==> config.mk <==
export PLATFORM = asap7
export DESIGN_NAME = regfile_arbiter
export DESIGN_NICKNAME = d
export VERILOG_FILES = /design/src/rtl/regfile_arbiter.sv
export SDC_FILE = /design/constraint.sdc
export NUM_CORES = 1
export LEC_CHECK = 0
export ABC_AREA = 1
export BUFFER_PORTS_ARGS = -buffer_cell BUFx2_ASAP7_75t_R
export CORE_ASPECT_RATIO = 2
export CORE_MARGIN = 0.75
export CORE_UTILIZATION = 35
export CORNER = WC
export CTS_CLUSTER_DIAMETER = 30
export DETAILED_ROUTE_END_ITERATION = 8
export GPL_TIMING_DRIVEN = 0
export PLACE_DENSITY = 0.69
export SLEW_MARGIN = 30
export SYNTH_ARGS = -nofsm -noshare
export SYNTH_HDL_FRONTEND = slang
export SYNTH_SLANG_ARGS = --single-unit
==> constraint.sdc <==
# times in ps, capacitances in fF
create_clock -name clk -period 409 [get_ports clk]
set_input_delay 20.45 -clock clk [delete_from_list [all_inputs] [get_ports clk]]
set_output_delay 20.45 -clock clk [all_outputs]
set_load 1 [all_outputs]
==> src/rtl/regfile_arbiter.sv <==
// Round-robin arbiter that serializes two requesters onto one register-file port.
// One access in flight: writes take IDLE+ISSUE, reads take IDLE+ISSUE+RWAIT.
module regfile_arbiter #(
  parameter int DW = 8,
  parameter int AW = 3
) (
  input  logic          clk,
  input  logic          rst,
  input  logic          req_a,
  input  logic          we_a,
  input  logic [AW-1:0] addr_a,
  input  logic [DW-1:0] wdata_a,
  output logic          gnt_a,
  output logic          rvalid_a,
  output logic [DW-1:0] rdata_a,
  input  logic          req_b,
  input  logic          we_b,
  input  logic [AW-1:0] addr_b,
  input  logic [DW-1:0] wdata_b,
  output logic          gnt_b,
  output logic          rvalid_b,
  output logic [DW-1:0] rdata_b,
  output logic          rf_we,
  output logic          rf_re,
  output logic [AW-1:0] rf_addr,
  output logic [DW-1:0] rf_wdata,
  input  logic [DW-1:0] rf_rdata
);

  typedef enum logic [1:0] {S_IDLE, S_ISSUE, S_RWAIT} state_t;

  state_t        state_q, state_d;
  logic          last_b_q, last_b_d;   // 1 = B granted last, so A wins a tie
  logic          own_b_q, own_b_d;
  logic          we_q, we_d;
  logic [AW-1:0] addr_q, addr_d;
  logic [DW-1:0] wdata_q, wdata_d;
  logic [DW-1:0] rdata_a_q, rdata_a_d;
  logic [DW-1:0] rdata_b_q, rdata_b_d;
  logic          rvalid_a_q, rvalid_a_d;
  logic          rvalid_b_q, rvalid_b_d;
  logic          pick_b;

  always_ff @(posedge clk) begin
    if (rst) begin
      state_q    <= S_IDLE;
      last_b_q   <= 1'b1;
      own_b_q    <= 1'b0;
      we_q       <= 1'b0;
      addr_q     <= '0;
      wdata_q    <= '0;
      rdata_a_q  <= '0;
      rdata_b_q  <= '0;
      rvalid_a_q <= 1'b0;
      rvalid_b_q <= 1'b0;
    end else begin
      state_q    <= state_d;
      last_b_q   <= last_b_d;
      own_b_q    <= own_b_d;
      we_q       <= we_d;
      addr_q     <= addr_d;
      wdata_q    <= wdata_d;
      rdata_a_q  <= rdata_a_d;
      rdata_b_q  <= rdata_b_d;
      rvalid_a_q <= rvalid_a_d;
      rvalid_b_q <= rvalid_b_d;
    end
  end

  always_comb begin
    state_d    = state_q;
    last_b_d   = last_b_q;
    own_b_d    = own_b_q;
    we_d       = we_q;
    addr_d     = addr_q;
    wdata_d    = wdata_q;
    rdata_a_d  = rdata_a_q;
    rdata_b_d  = rdata_b_q;
    rvalid_a_d = 1'b0;
    rvalid_b_d = 1'b0;
    pick_b     = req_b & (~req_a | ~last_b_q);
    case (state_q)
      S_IDLE: begin
        if (req_a | req_b) begin
          own_b_d  = pick_b;
          last_b_d = pick_b;
          we_d     = pick_b ? we_b    : we_a;
          addr_d   = pick_b ? addr_b  : addr_a;
          wdata_d  = pick_b ? wdata_b : wdata_a;
          state_d  = S_ISSUE;
        end
      end
      S_ISSUE: state_d = we_q ? S_IDLE : S_RWAIT;
      S_RWAIT: begin
        // rf_rdata is valid now; register it so rvalid lines up with IDLE
        if (own_b_q) begin
          rdata_b_d  = rf_rdata;
          rvalid_b_d = 1'b1;
        end else begin
          rdata_a_d  = rf_rdata;
          rvalid_a_d = 1'b1;
        end
        state_d = S_IDLE;
      end
      default: state_d = S_IDLE;
    endcase
  end

  always_comb begin
    gnt_a    = (state_q == S_ISSUE) & ~own_b_q;
    gnt_b    = (state_q == S_ISSUE) &  own_b_q;
    rf_we    = (state_q == S_ISSUE) &  we_q;
    rf_re    = (state_q == S_ISSUE) & ~we_q;
    rf_addr  = (state_q == S_ISSUE) ? addr_q : '0;
    rf_wdata = rf_we ? wdata_q : '0;
    rvalid_a = rvalid_a_q;
    rvalid_b = rvalid_b_q;
    rdata_a  = rdata_a_q;
    rdata_b  = rdata_b_q;
  end

endmodule

* Yosys cells after proc, flatten, opt, wreduce, memory -nomap -nowiden
Cells that the tools add are included.
** Storage, ports and cells
- Input port bits :: 36
- Logic and storage cells :: 40
- Output and inout bits :: 33
- Register bits :: 34
** Operators by class
- Equality and inequality tests :: 3
- Multiplexer cells :: 10
- Bitwise logic cells :: 12
- Reduce and logical (&&, ||, !) cells :: 5
** Operators by type and width (number)
- 8-bit two-way mux :: 2
- 3-bit two-way mux :: 2
- 2-bit AND reduction :: 3
- 1-bit bitwise AND :: 5
- 1-bit inverter :: 5
- 2-bit two-way mux :: 2
- 2-bit case mux with 2 select lines :: 1
- 1-bit two-way mux :: 3
- 2-bit by 1-bit == test with 1-bit output, second input constant :: 1
- 2-bit == test, second input constant :: 1
- 2-bit zero test :: 1
- 2-bit != test, second input constant :: 1
- 1-bit OR :: 2
- 2-bit OR reduction :: 1

* Longest topological paths before layout
Gate-level depths: netlist of the first run.
- Depth in word-level cells :: 4
- Depth in mapped cells :: 7

* Worst setup path before layout of the first run
No wires, ideal clock.
- Path kind :: reg-to-reg
- Start point :: register state_q[0]
- End point :: register rdata_a_q[1] (netlist: rdata_a[1])
- Period minus slack after synthesis :: 318.7 ps
- Setup time :: 29.9 ps
- Setup slack :: 90.3 ps
- Data required time :: 379.1 ps
- Path buffers :: 1
- Stages on the path, launching flop included :: 6
- Data arrival time :: 288.8 ps
- Cells stage by stage :: DFFHQNx1 INVx2 NOR2x2 BUFx2 AO21x1 AOI21x1
** Between the ends
- Longest elaborated chain between the ends :: 2
** Ends and longest elaborated chain
- from (decl) :: line 32 : state_t state_q, state_d;
- from (signal assigned) :: line 57 : state_q <= state_d;
- 2-bit == test :: line 82 : case (state_q)
- 2-bit AND reduction (no line)
- to (signal assigned) :: line 63 : rdata_a_q <= rdata_a_d;
- to (decl) :: line 38 : logic [DW-1:0] rdata_a_q, rdata_a_d;
No other way between the ends.
A chain may end at the register's enable or synchronous reset.

* Final worst setup path of the first run
- Start point :: register state_q[1]
- End point :: output rf_wdata[5]
** Between the ends
- Longest elaborated chain between the ends :: 3
** Ends and longest elaborated chain
- 2-bit by 1-bit == test with 1-bit output :: line 112 : rf_we = (state_q == S_ISSUE) & we_q;
- 1-bit bitwise AND :: line 112
- 8-bit two-way mux :: line 115 : rf_wdata = rf_we ? wdata_q : '0;
- to (decl) :: line 26 : output logic [DW-1:0] rf_wdata,
No other way between the ends.

==> results of run 1 <==
## worst max-delay path by stage
| stage | end | cells after the start | slack [ps] | start |
|---|---|---|---|---|
| after floorplan | rdata_a[1]$_SDFFE_PP0P_ | 5 | 90 | state_q[0]$_SDFFE_PP0P_ |
| after global placement | rdata_b[7]$_SDFFE_PP0P_ | 5 | 67 | state_q[0]$_SDFFE_PP0P_ |
| after detailed placement | rdata_b[7]$_SDFFE_PP0P_ | 5 | 64 | state_q[0]$_SDFFE_PP0P_ |
| after CTS | rf_wdata[5] | 5 | 16 | state_q[1]$_SDFFE_PP0P_ |
| after global routing | rf_wdata[7] | 5 | 3 | state_q[1]$_SDFFE_PP0P_ |
| final | rf_wdata[5] | 5 | 20 | state_q[1]$_SDFFE_PP0P_ |
## cell usage in the layout, fill, tap and decap left out
| cell | n |
|---|---|
| AO21x1 | 16 |
| NAND2x1 | 28 |
| OAI21x1 | 26 |
| INVx3 | 1 |
| AND3x1 | 20 |
| BUFx6f | 2 |
| NAND2x2 | 1 |
| BUFx3 | 5 |
| AOI21x1 | 28 |
| BUFx2 | 109 |
| INVx2 | 2 |
| NOR2x2 | 2 |
| OA21x2 | 1 |
| INVx1 | 57 |
| DFFHQNx1 | 34 |
| BUFx12f | 1 |
| BUFx4 | 5 |
| AND2x2 | 1 |
| NOR2x1 | 5 |
## power by group through the flow
stage / Combinational [mW] / Clock [mW] / Sequential (mW)
final: 0.0526 / 0.0471 / 0.0871
after global routing: 0.0557 / 0.0497 / 0.0873
after CTS: 0.0530 / 0.0479 / 0.0871
after detailed placement: 0.0469 / 0 / 0.0900
after global placement: 0.0466 / 0 / 0.0899
after floorplan: 0.0352 / 0 / 0.0898
## flip-flops by register name, summed over array words and instances, names as in the netlist, 2 cells and up
signal,flops
addr_q,3
rdata_b,8
state_q,2
rdata_a,8
wdata_q,8
## area by class of cell
cell class | instances | area share (%)
tap | 90 | 6.974
buffer | 13 | 3.603
inverter | 59 | 6.935
clock inverter | 1 | 0.1937
timing repair buffer | 102 | 19.76
sequential | 34 | 26.35
multi-input combinational | 128 | 34.44
clock buffer | 7 | 1.744
## logic make-up (layout without fill, tap and decap cells)
logic type	Yosys count	after routing	share of synthesized area, %
buf+inv	72	182	14.77
compound gates	71	71	29.06
flops	34	34	36.94
simple gates	57	57	19.23
## stage by stage
stage,hold WS [ps],cell area [µm²]
global route,4.456,37.63
floorplan,34.16,26.84
CTS,4.410,37.63
detailed placement,58.36,34.35
finish,4.256,37.63
global placement,57.87,34.35
## repair_timing
item | in CTS | in global routing
setup buffers | 0 | 0
hold endpoints to repair | 29 | 0
hold buffers | 35 | 0
## routing by layer
metal / track usage (%) / wire, µm
M2: 11.27 / 181
M3: 16.85 / 320
M4: 2.458 / 38
M5: 2.503 / 21
M6: 0 / 0
M7: 0 / 0
## worst max-delay path, cell delays in order (launching register included)
cell and delay, ps:
DFFHQNx1 83, BUFx6f 38, INVx1 24, NOR2x1 57, AND3x1 57, BUFx2 30
==> flow_summary.yaml, run 1 <==
min_path:
  hold_start: "rst"
  whs_path_depth: 4
  hold_path_end: "last_b_q$_SDFFE_PP1P_"
  hold_path_class: "in2reg"
detailed_routing:
  drt_pass1_iterations: 2
  drt_wl_total_um: 562
  drt_iter0_drc: 18
  drc: 0
  routedWlPerCell_um: 1.295
  viasPerCell: 4.970
  final_antenna_net_count: 0
  vias: 2157
synthesis:
  yosysMostFrequentCell: "INVx1"
  synth_area_um2: 26.84
  synth-seq-cells: 34
  ys_seq_area_share_pct: 36.94
  avgSynthCellArea_um2: 0.1147
  syn_inst: 234
  ys_types: 17
  synth_top_area_cell: "DFFHQNx1"
  synth_commonest_cells: "57 x INVx1, 34 x DFFHQNx1, 28 x AOI21x1, 28 x NAND2x1, 26 x OAI21x1"
  ys_top_cells_by_area: "DFFHQNx1 37%, AOI21x1 12%, OAI21x1 11%, INVx1 9.3%, NAND2x1 9.1%"
  synth.net_count: 270
  synthArstFlopShare_pct: 0
  synth_top_area_share_pct: 36.94
  synth_flop_cell: "DFFHQNx1"
  yosys_warnings: 1
cells_and_area:
  fin_util_pct: 50.31
  syn_to_final_growth_pct: 40.19
  multi_input_area_um2: 12.96
  nets: 379
  n_antenna_cell: 0
  final-seq-area_um2: 9.914
  drive_gt1_share_pct: 37.79
  instances_no_fill: 434
  fill_cells: 457
floorplanning:
  die_area_um2: 106.8
  core-area_um2: 74.80
  die_w_um: 7.692
  io_pins: 69
  rows: 45
  fp.dieH_um: 13.88
  start_util_pct: 35.89
sta:
  rsz0062_at_grt: "no"
  tightest_slew_ps: 118.4
  fmax_ghz: 2.570
  min_period_ps: 389.1
  setup_viol: 0
  skew_ps: 4.723
  setup_tns_ps: 0
  slew_headroom_pct: 63.00
  maxSlewViolCount: 0
  hold_viol_final: 0
  fin_ws_ps: 19.88
  post-route-period-util_pct: 95.14
critical_path:
  regToRegSetupSlack_ps: 51
  timing.rr.start: "state_q[0]$_SDFFE_PP0P_"
  crit_arrival_ps: 369
  end_kind: "output pin"
  r2r-end: "wdata_q[4]$_SDFFE_PP0P_"
  critPathMaxFanout: 10
  start_kind: "flop"
  crit_type: "reg2out"
  cp.required_ps: 389
  rr_worst_depth: 7
clocking:
  cts_tree: "built"
  cts-htree-levels: 2
  cts_inserted_buffers: 5
  cts.path.max_buffers: 2
  root_buffer: "BUFx4"
  cts_resized: 0
  cts.clk_slew.worst_paths_ps: 31
  insertion_delay_ps: 78
  cts_sinks: 34
pwr:
  totalPowerFinal_mw: 0.1868
  clkPwrFrac_pct: 25.2
  p_sw_mw: 0.05667
  p_leak_nw: 458.5
  pwr-share-seq_pct: 46.6
  p_comb_share_pct: 28.2
  vdd_ir_drop_max_v: 0.001737
  sw_frac_of_total_pct: 30.34
  power-per-cell-area_nw_per_um2: 4964
  intPower_mw: 0.1297
global_routing:
  grt_max_degree: 11
  grt_pass1_vias: 2319
  track_usage_pct: 6.954
  grt_overflow: 0
  grt_pass1_wl_um: 941
outcome:
  status: "finished, final reports clean"
placement:
  place_ws_ps: 63.63
  gp_congestion: 0.5015
  post-place-cells: 391
  io_buffers: 67
  hpwl_um: 449.3
job:
  maxCapViolCount: 0
Power figures use the tool's default switching activity.
==> run 2, diff against run 1 <==
- clock period: 409 -> 500 ps (I/O delays scaled with it)
==> flow_summary.yaml, run 2 (same netlist as run 1, synthesis figures left out) <==
clocking:
  insertion_delay_ps: 78
  cts_resized: 0
  root_buffer: "BUFx4"
  cts_sinks: 34
  cts.clk_slew.worst_paths_ps: 31
  cts-htree-levels: 2
  cts_tree: "built"
  cts_inserted_buffers: 5
  cts.path.max_buffers: 2
placement:
  io_buffers: 67
  gp_congestion: 0.5015
  placed_area_um2: 34.35
  hpwl_um: 449.3
global_routing:
  grt_max_degree: 11
  grt_overflow: 0
  grt_pass1_wl_um: 937
  grt_pass1_vias: 2304
  track_usage_pct: 6.927
sta:
  post-route-period-util_pct: 78.82
  min_period_ps: 394.1
  setup_tns_ps: 0
  holdWs_ps: -0.7288
  hold_viol_final: 2
  maxSlewViolCount: 0
  slew_headroom_pct: 63.13
  tightest_slew_ps: 118.0
  skew_ps: 4.714
  rsz0062_at_grt: "no"
  fmax_ghz: 2.537
  setup_viol: 0
critical_path:
  worst_path_largest_cell_delay_ps: 83
  crit_path_cell_trace: "BUFx6f -> INVx1 -> NOR2x1 -> AND3x1 -> BUFx2"
  critPathMaxFanout: 10
  path_delay_family: "simple AND/OR/NAND/NOR gates"
  critical_path_buf_inv_count: 3
  slowest_stage: "DFFHQNx1"
  cp.required_ps: 475
  crit_type: "reg2out"
  crit_arrival_ps: 369
  start_kind: "flop"
  end_kind: "output pin"
floorplanning:
  die_w_um: 7.692
  die_area_um2: 106.8
  start_util_pct: 35.89
  fp.dieH_um: 13.88
  rows: 45
  io_pins: 69
  core-area_um2: 74.80
detailed_routing:
  drt_pass1_iterations: 2
  wl_m2_um: 178
  dr_wl_m3_um: 319
  route.m4.wl_um: 39
  final_antenna_net_count: 0
  drt_wl_total_um: 559
  vias: 2149
  drc: 0
  viasPerCell: 4.975
  routedWlPerCell_um: 1.294
  drt_iter0_drc: 20
cells_and_area:
  fill_cells: 459
  final_cell_mix: "107 x BUFx2, 57 x INVx1, 34 x DFFHQNx1"
  drive_gt1_share_pct: 37.43
  final_area_um2: 37.49
  nets: 377
  syn_to_final_growth_pct: 39.65
  final-seq-area_um2: 9.914
  fin_util_pct: 50.12
  layout_commonest_cell: "BUFx2"
  n_antenna_cell: 0
  multi_input_area_um2: 12.96
pwr:
  p_leak_nw: 455.7
  power-per-cell-area_nw_per_um2: 4067
  vdd_ir_drop_max_v: 0.001421
  totalPowerFinal_mw: 0.1524
outcome:
  violations: "hold timing"
  status: "finished, violations left"
job:
  maxCapViolCount: 0
min_path:
  hold_path_class: "in2reg"
## run 2: changes by cell type in the layout (fill, tap and decap cells not counted)
cell	previous run	this run
BUFx2	109	107
## run 2: final cells by class
cell class,count,share of cell area (%)
clock inverter,1,0.1945
inverter,59,6.962
tap,90,7.001
multi-input combinational,128,34.58
clock buffer,7,1.750
timing repair buffer,100,19.45
sequential,34,26.45
buffer,13,3.617
## run 2: per-stage QoR
step / instances / worst slack, ps
2_1_floorplan: 234 / 181.3
3_3_place_gp: 391 / 157.7
3_5_place_dp: 391 / 154.6
4_1_cts: 432 / 102.3
5_1_grt: 432 / 89.71
6_report: 432 / 105.9
## run 2: metal layers
| layer | vias up | part of all wire [%] | GRT usage, % |
|---|---|---|---|
| M7 | - | 0 | 0 |
| M6 | 0 | 0 | 0 |
| M5 | 2 | 3.8 | 2.503 |
| M4 | 33 | 7.0 | 2.458 |
| M3 | 95 | 57 | 16.73 |
| M2 | 1085 | 32 | 11.27 |
| M1 | 934 | - | - |
## run 2: power breakdown
group | internal (mW) | leakage [nW] | switching (mW)
registers | 0.0693 | 91.2 | 0.00191
clock network | 0.0178 | 11.2 | 0.0208
logic | 0.0187 | 353 | 0.0236
## run 2: worst reg2reg max path, stage delays in order, from the launching register on
cell	delay (ps)
DFFHQNx1	115
NAND2x2	45
NOR2x2	55
BUFx12f	52
OAI21x1	15
INVx1	16
AOI21x1	18
BUFx2	29
## run 2: timing repair
action | CTS | global route
hold buffers | 33 | 0
setup buffers | 0 | 0
hold endpoints to repair | 29 | 0
## run 2: final timing paths
path,start,end,slack (ps),cells past startpoint
worst max-delay path,state_q[1]$_SDFFE_PP0P_,rf_wdata[5],106,5
worst min-delay path,addr_b[1],addr_q[1]$_SDFFE_PP0P_,-0.7,5
worst max register to register,state_q[0]$_SDFFE_PP0P_,wdata_q[4]$_SDFFE_PP0P_,142,7
worst min register to register,last_b_q$_SDFFE_PP1P_,last_b_q$_SDFFE_PP1P_,81,1
==> run 3, diff against run 2 <==
- ABC_AREA: 1 -> 0
- PLACE_DENSITY: 0.69 -> 0.71
- clock period: 500 -> 320 ps (I/O delays scaled with it)
==> flow_summary.yaml, run 3 <==
outcome:
  status: "finished, violations left"
  violations: "setup timing"
placement:
  place_ws_ps: -51.15
  hpwl_um: 415.6
  gp_congestion: 0.5013
  io_buffers: 68
critical_path:
  start_kind: "flop"
  cp-endpoint: "wdata_q[2]$_SDFFE_PP0P_"
  timing.rr.start: "state_q[1]$_SDFFE_PP0P_"
  regToRegSetupSlack_ps: -16
  critPathMaxFanout: 7
  crit_arrival_ps: 410
  cp.required_ps: 394
  rr_worst_depth: 6
  crit_start: "state_q[1]$_SDFFE_PP0P_"
  r2r-end: "wdata_q[2]$_SDFFE_PP0P_"
  crit_type: "reg2reg"
  end_kind: "flop"
clocking:
  cts.clk_slew.worst_paths_ps: 32
  insertion_delay_ps: 78
  root_buffer: "BUFx4"
  cts-htree-levels: 2
  cts_tree: "built"
  cts_inserted_buffers: 5
  cts_sinks: 34
  cts.path.max_buffers: 2
detailed_routing:
  vias: 1892
  viasPerCell: 5.019
  wl_m2_um: 168
  dr_wl_m3_um: 320
  drt_pass1_iterations: 3
  final_antenna_net_count: 0
  drc: 0
  route.m4.wl_um: 32
  drt_wl_total_um: 557
  routedWlPerCell_um: 1.477
  drt_iter0_drc: 25
floorplanning:
  core-area_um2: 71.21
  rows: 44
  die_area_um2: 101.6
  io_pins: 69
  fp.dieH_um: 13.53
  die_w_um: 7.513
  start_util_pct: 35.54
synthesis:
  yosysMostFrequentCell: "DFFHQNx1"
  ys_types: 20
  ys_seq_area_share_pct: 39.17
  synth_top_area_cell: "DFFHQNx1"
  ys_top_cells_by_area: "DFFHQNx1 39%, OA211x2 13%, NAND2x1 10%, BUFx2 8.1%, AND2x2 4.8%"
  synthAdderAreaFrac_pct: 0
  syn_inst: 209
  synth_area_um2: 25.31
  synth-xor-area-share_pct: 0
  synth-simple-area-share_pct: 22.70
  synth_flop_cell: "DFFHQNx1"
  synth_top_area_share_pct: 39.17
  synth-seq-cells: 34
  avgSynthCellArea_um2: 0.1211
  yosys_warnings: 1
  synth_commonest_cells: "34 x DFFHQNx1, 29 x NAND2x1, 28 x BUFx2, 28 x OA211x2, 23 x INVx1"
  synthArstFlopShare_pct: 0
  synth_comb_area_leader: "simple AND/OR/NAND/NOR gates"
  synth_compound_area_share_pct: 19.76
  synth.net_count: 245
global_routing:
  grt_pass1_wl_um: 877
  grt_overflow: 0
  grt_pass1_vias: 2047
  track_usage_pct: 7.017
  grt_max_degree: 11
sta:
  holdWs_ps: 9.003
  fin_ws_ps: -16.37
  hold_viol_final: 0
  skew_ps: 4.540
  setup_viol: 26
  maxSlewViolCount: 0
  tightest_slew_ps: 99.05
  min_period_ps: 336.4
  fmax_ghz: 2.973
  setup_tns_ps: -251.9
  post-route-period-util_pct: 105.1
  rsz0062_at_grt: "yes"
  slew_headroom_pct: 69.05
pwr:
  p_leak_nw: 504.9
  vdd_ir_drop_max_v: 0.001810
  power-per-cell-area_nw_per_um2: 7051
cells_and_area:
  drive_gt1_share_pct: 61.59
  final_cell_mix: "83 x BUFx2, 34 x DFFHQNx1, 28 x OA211x2"
  syn_to_final_growth_pct: 41.30
  n_antenna_cell: 0
  fin_util_pct: 50.23
  nets: 325
  fill_cells: 423
  layout_commonest_cell: "BUFx2"
min_path:
  hold_path_class: "in2reg"
  hold_start: "rst"
job:
  maxCapViolCount: 0
## run 3: worst min-delay path by stage
| stage | endpoint | slack (ps) | depth (start not counted) |
|---|---|---|---|
| after floorplan | rvalid_b$_SDFF_PP0_ | 11 | 1 |
| after global placement | rvalid_b$_SDFF_PP0_ | 49 | 2 |
| after detailed placement | rvalid_b$_SDFF_PP0_ | 49 | 2 |
| after CTS | rvalid_a$_SDFF_PP0_ | 7 | 4 |
| after global routing | rdata_a[1]$_SDFFE_PP0P_ | 9 | 3 |
| final | state_q[0]$_SDFFE_PP0P_ | 9 | 4 |
## run 3: worst max-delay path, cell delays in order (launching register included)
cell and delay (ps):
DFFHQNx1 85, BUFx3 41, AND2x4 32, OAI21x1 38, BUFx3 52, AO21x1 35, OA211x2 47
## run 3: cells by family (layout without fill, tap and decap cells)
logic type | count (synthesis) | count (layout)
compound gates | 46 | 46
flops | 34 | 34
buf+inv | 64 | 143
simple gates | 65 | 66
## run 3: final cells by class
cell class / instances / area, µm² / area share, %
Buffer: 10 / 1.210 / 3.384
Clock buffer: 7 / 0.9185 / 2.568
Inverter: 24 / 1.079 / 3.017
Multi-Input combinational cell: 112 / 11.65 / 32.57
Sequential cell: 34 / 9.914 / 27.72
Tap cell: 88 / 2.566 / 7.175
Timing Repair Buffer: 102 / 8.427 / 23.56
## run 3: metal layers
| layer | share of wire (%) | GRT usage (%) | up-vias |
|---|---|---|---|
| M4 | 5.7 | 2.038 | 41 |
| M1 | - | - | 804 |
| M6 | 0 | 0 | 0 |
| M5 | 6.5 | 3.596 | 2 |
| M3 | 57 | 17.44 | 87 |
| M7 | 0 | 0 | - |
| M2 | 30 | 10.47 | 958 |
## run 3: per-stage QoR
step / std cells / power [mW] / cell area [µm²]
4_1_cts: 377 / 0.2512 / 35.08
2_1_floorplan: 209 / 0.1628 / 25.70
3_5_place_dp: 365 / 0.1775 / 33.23
5_1_grt: 377 / 0.2603 / 35.76
3_3_place_gp: 365 / 0.1770 / 33.23
6_report: 377 / 0.2522 / 35.76
## run 3: report_power, final
part	internal (mW)	leakage, nW	switching (mW)
Sequential	0.109	91.6	0.00625
Clock	0.0425	16.7	0.0321
Combinational	0.0366	397	0.0250
## run 3: what timing repair did
item	in CTS	in global routing
pin swaps	19	12
setup endpoints to repair	41	36
gates cloned	5	1
hold endpoints to repair	20	0
setup buffers	17	1
hold buffers	12	0
gates resized for setup	28	16
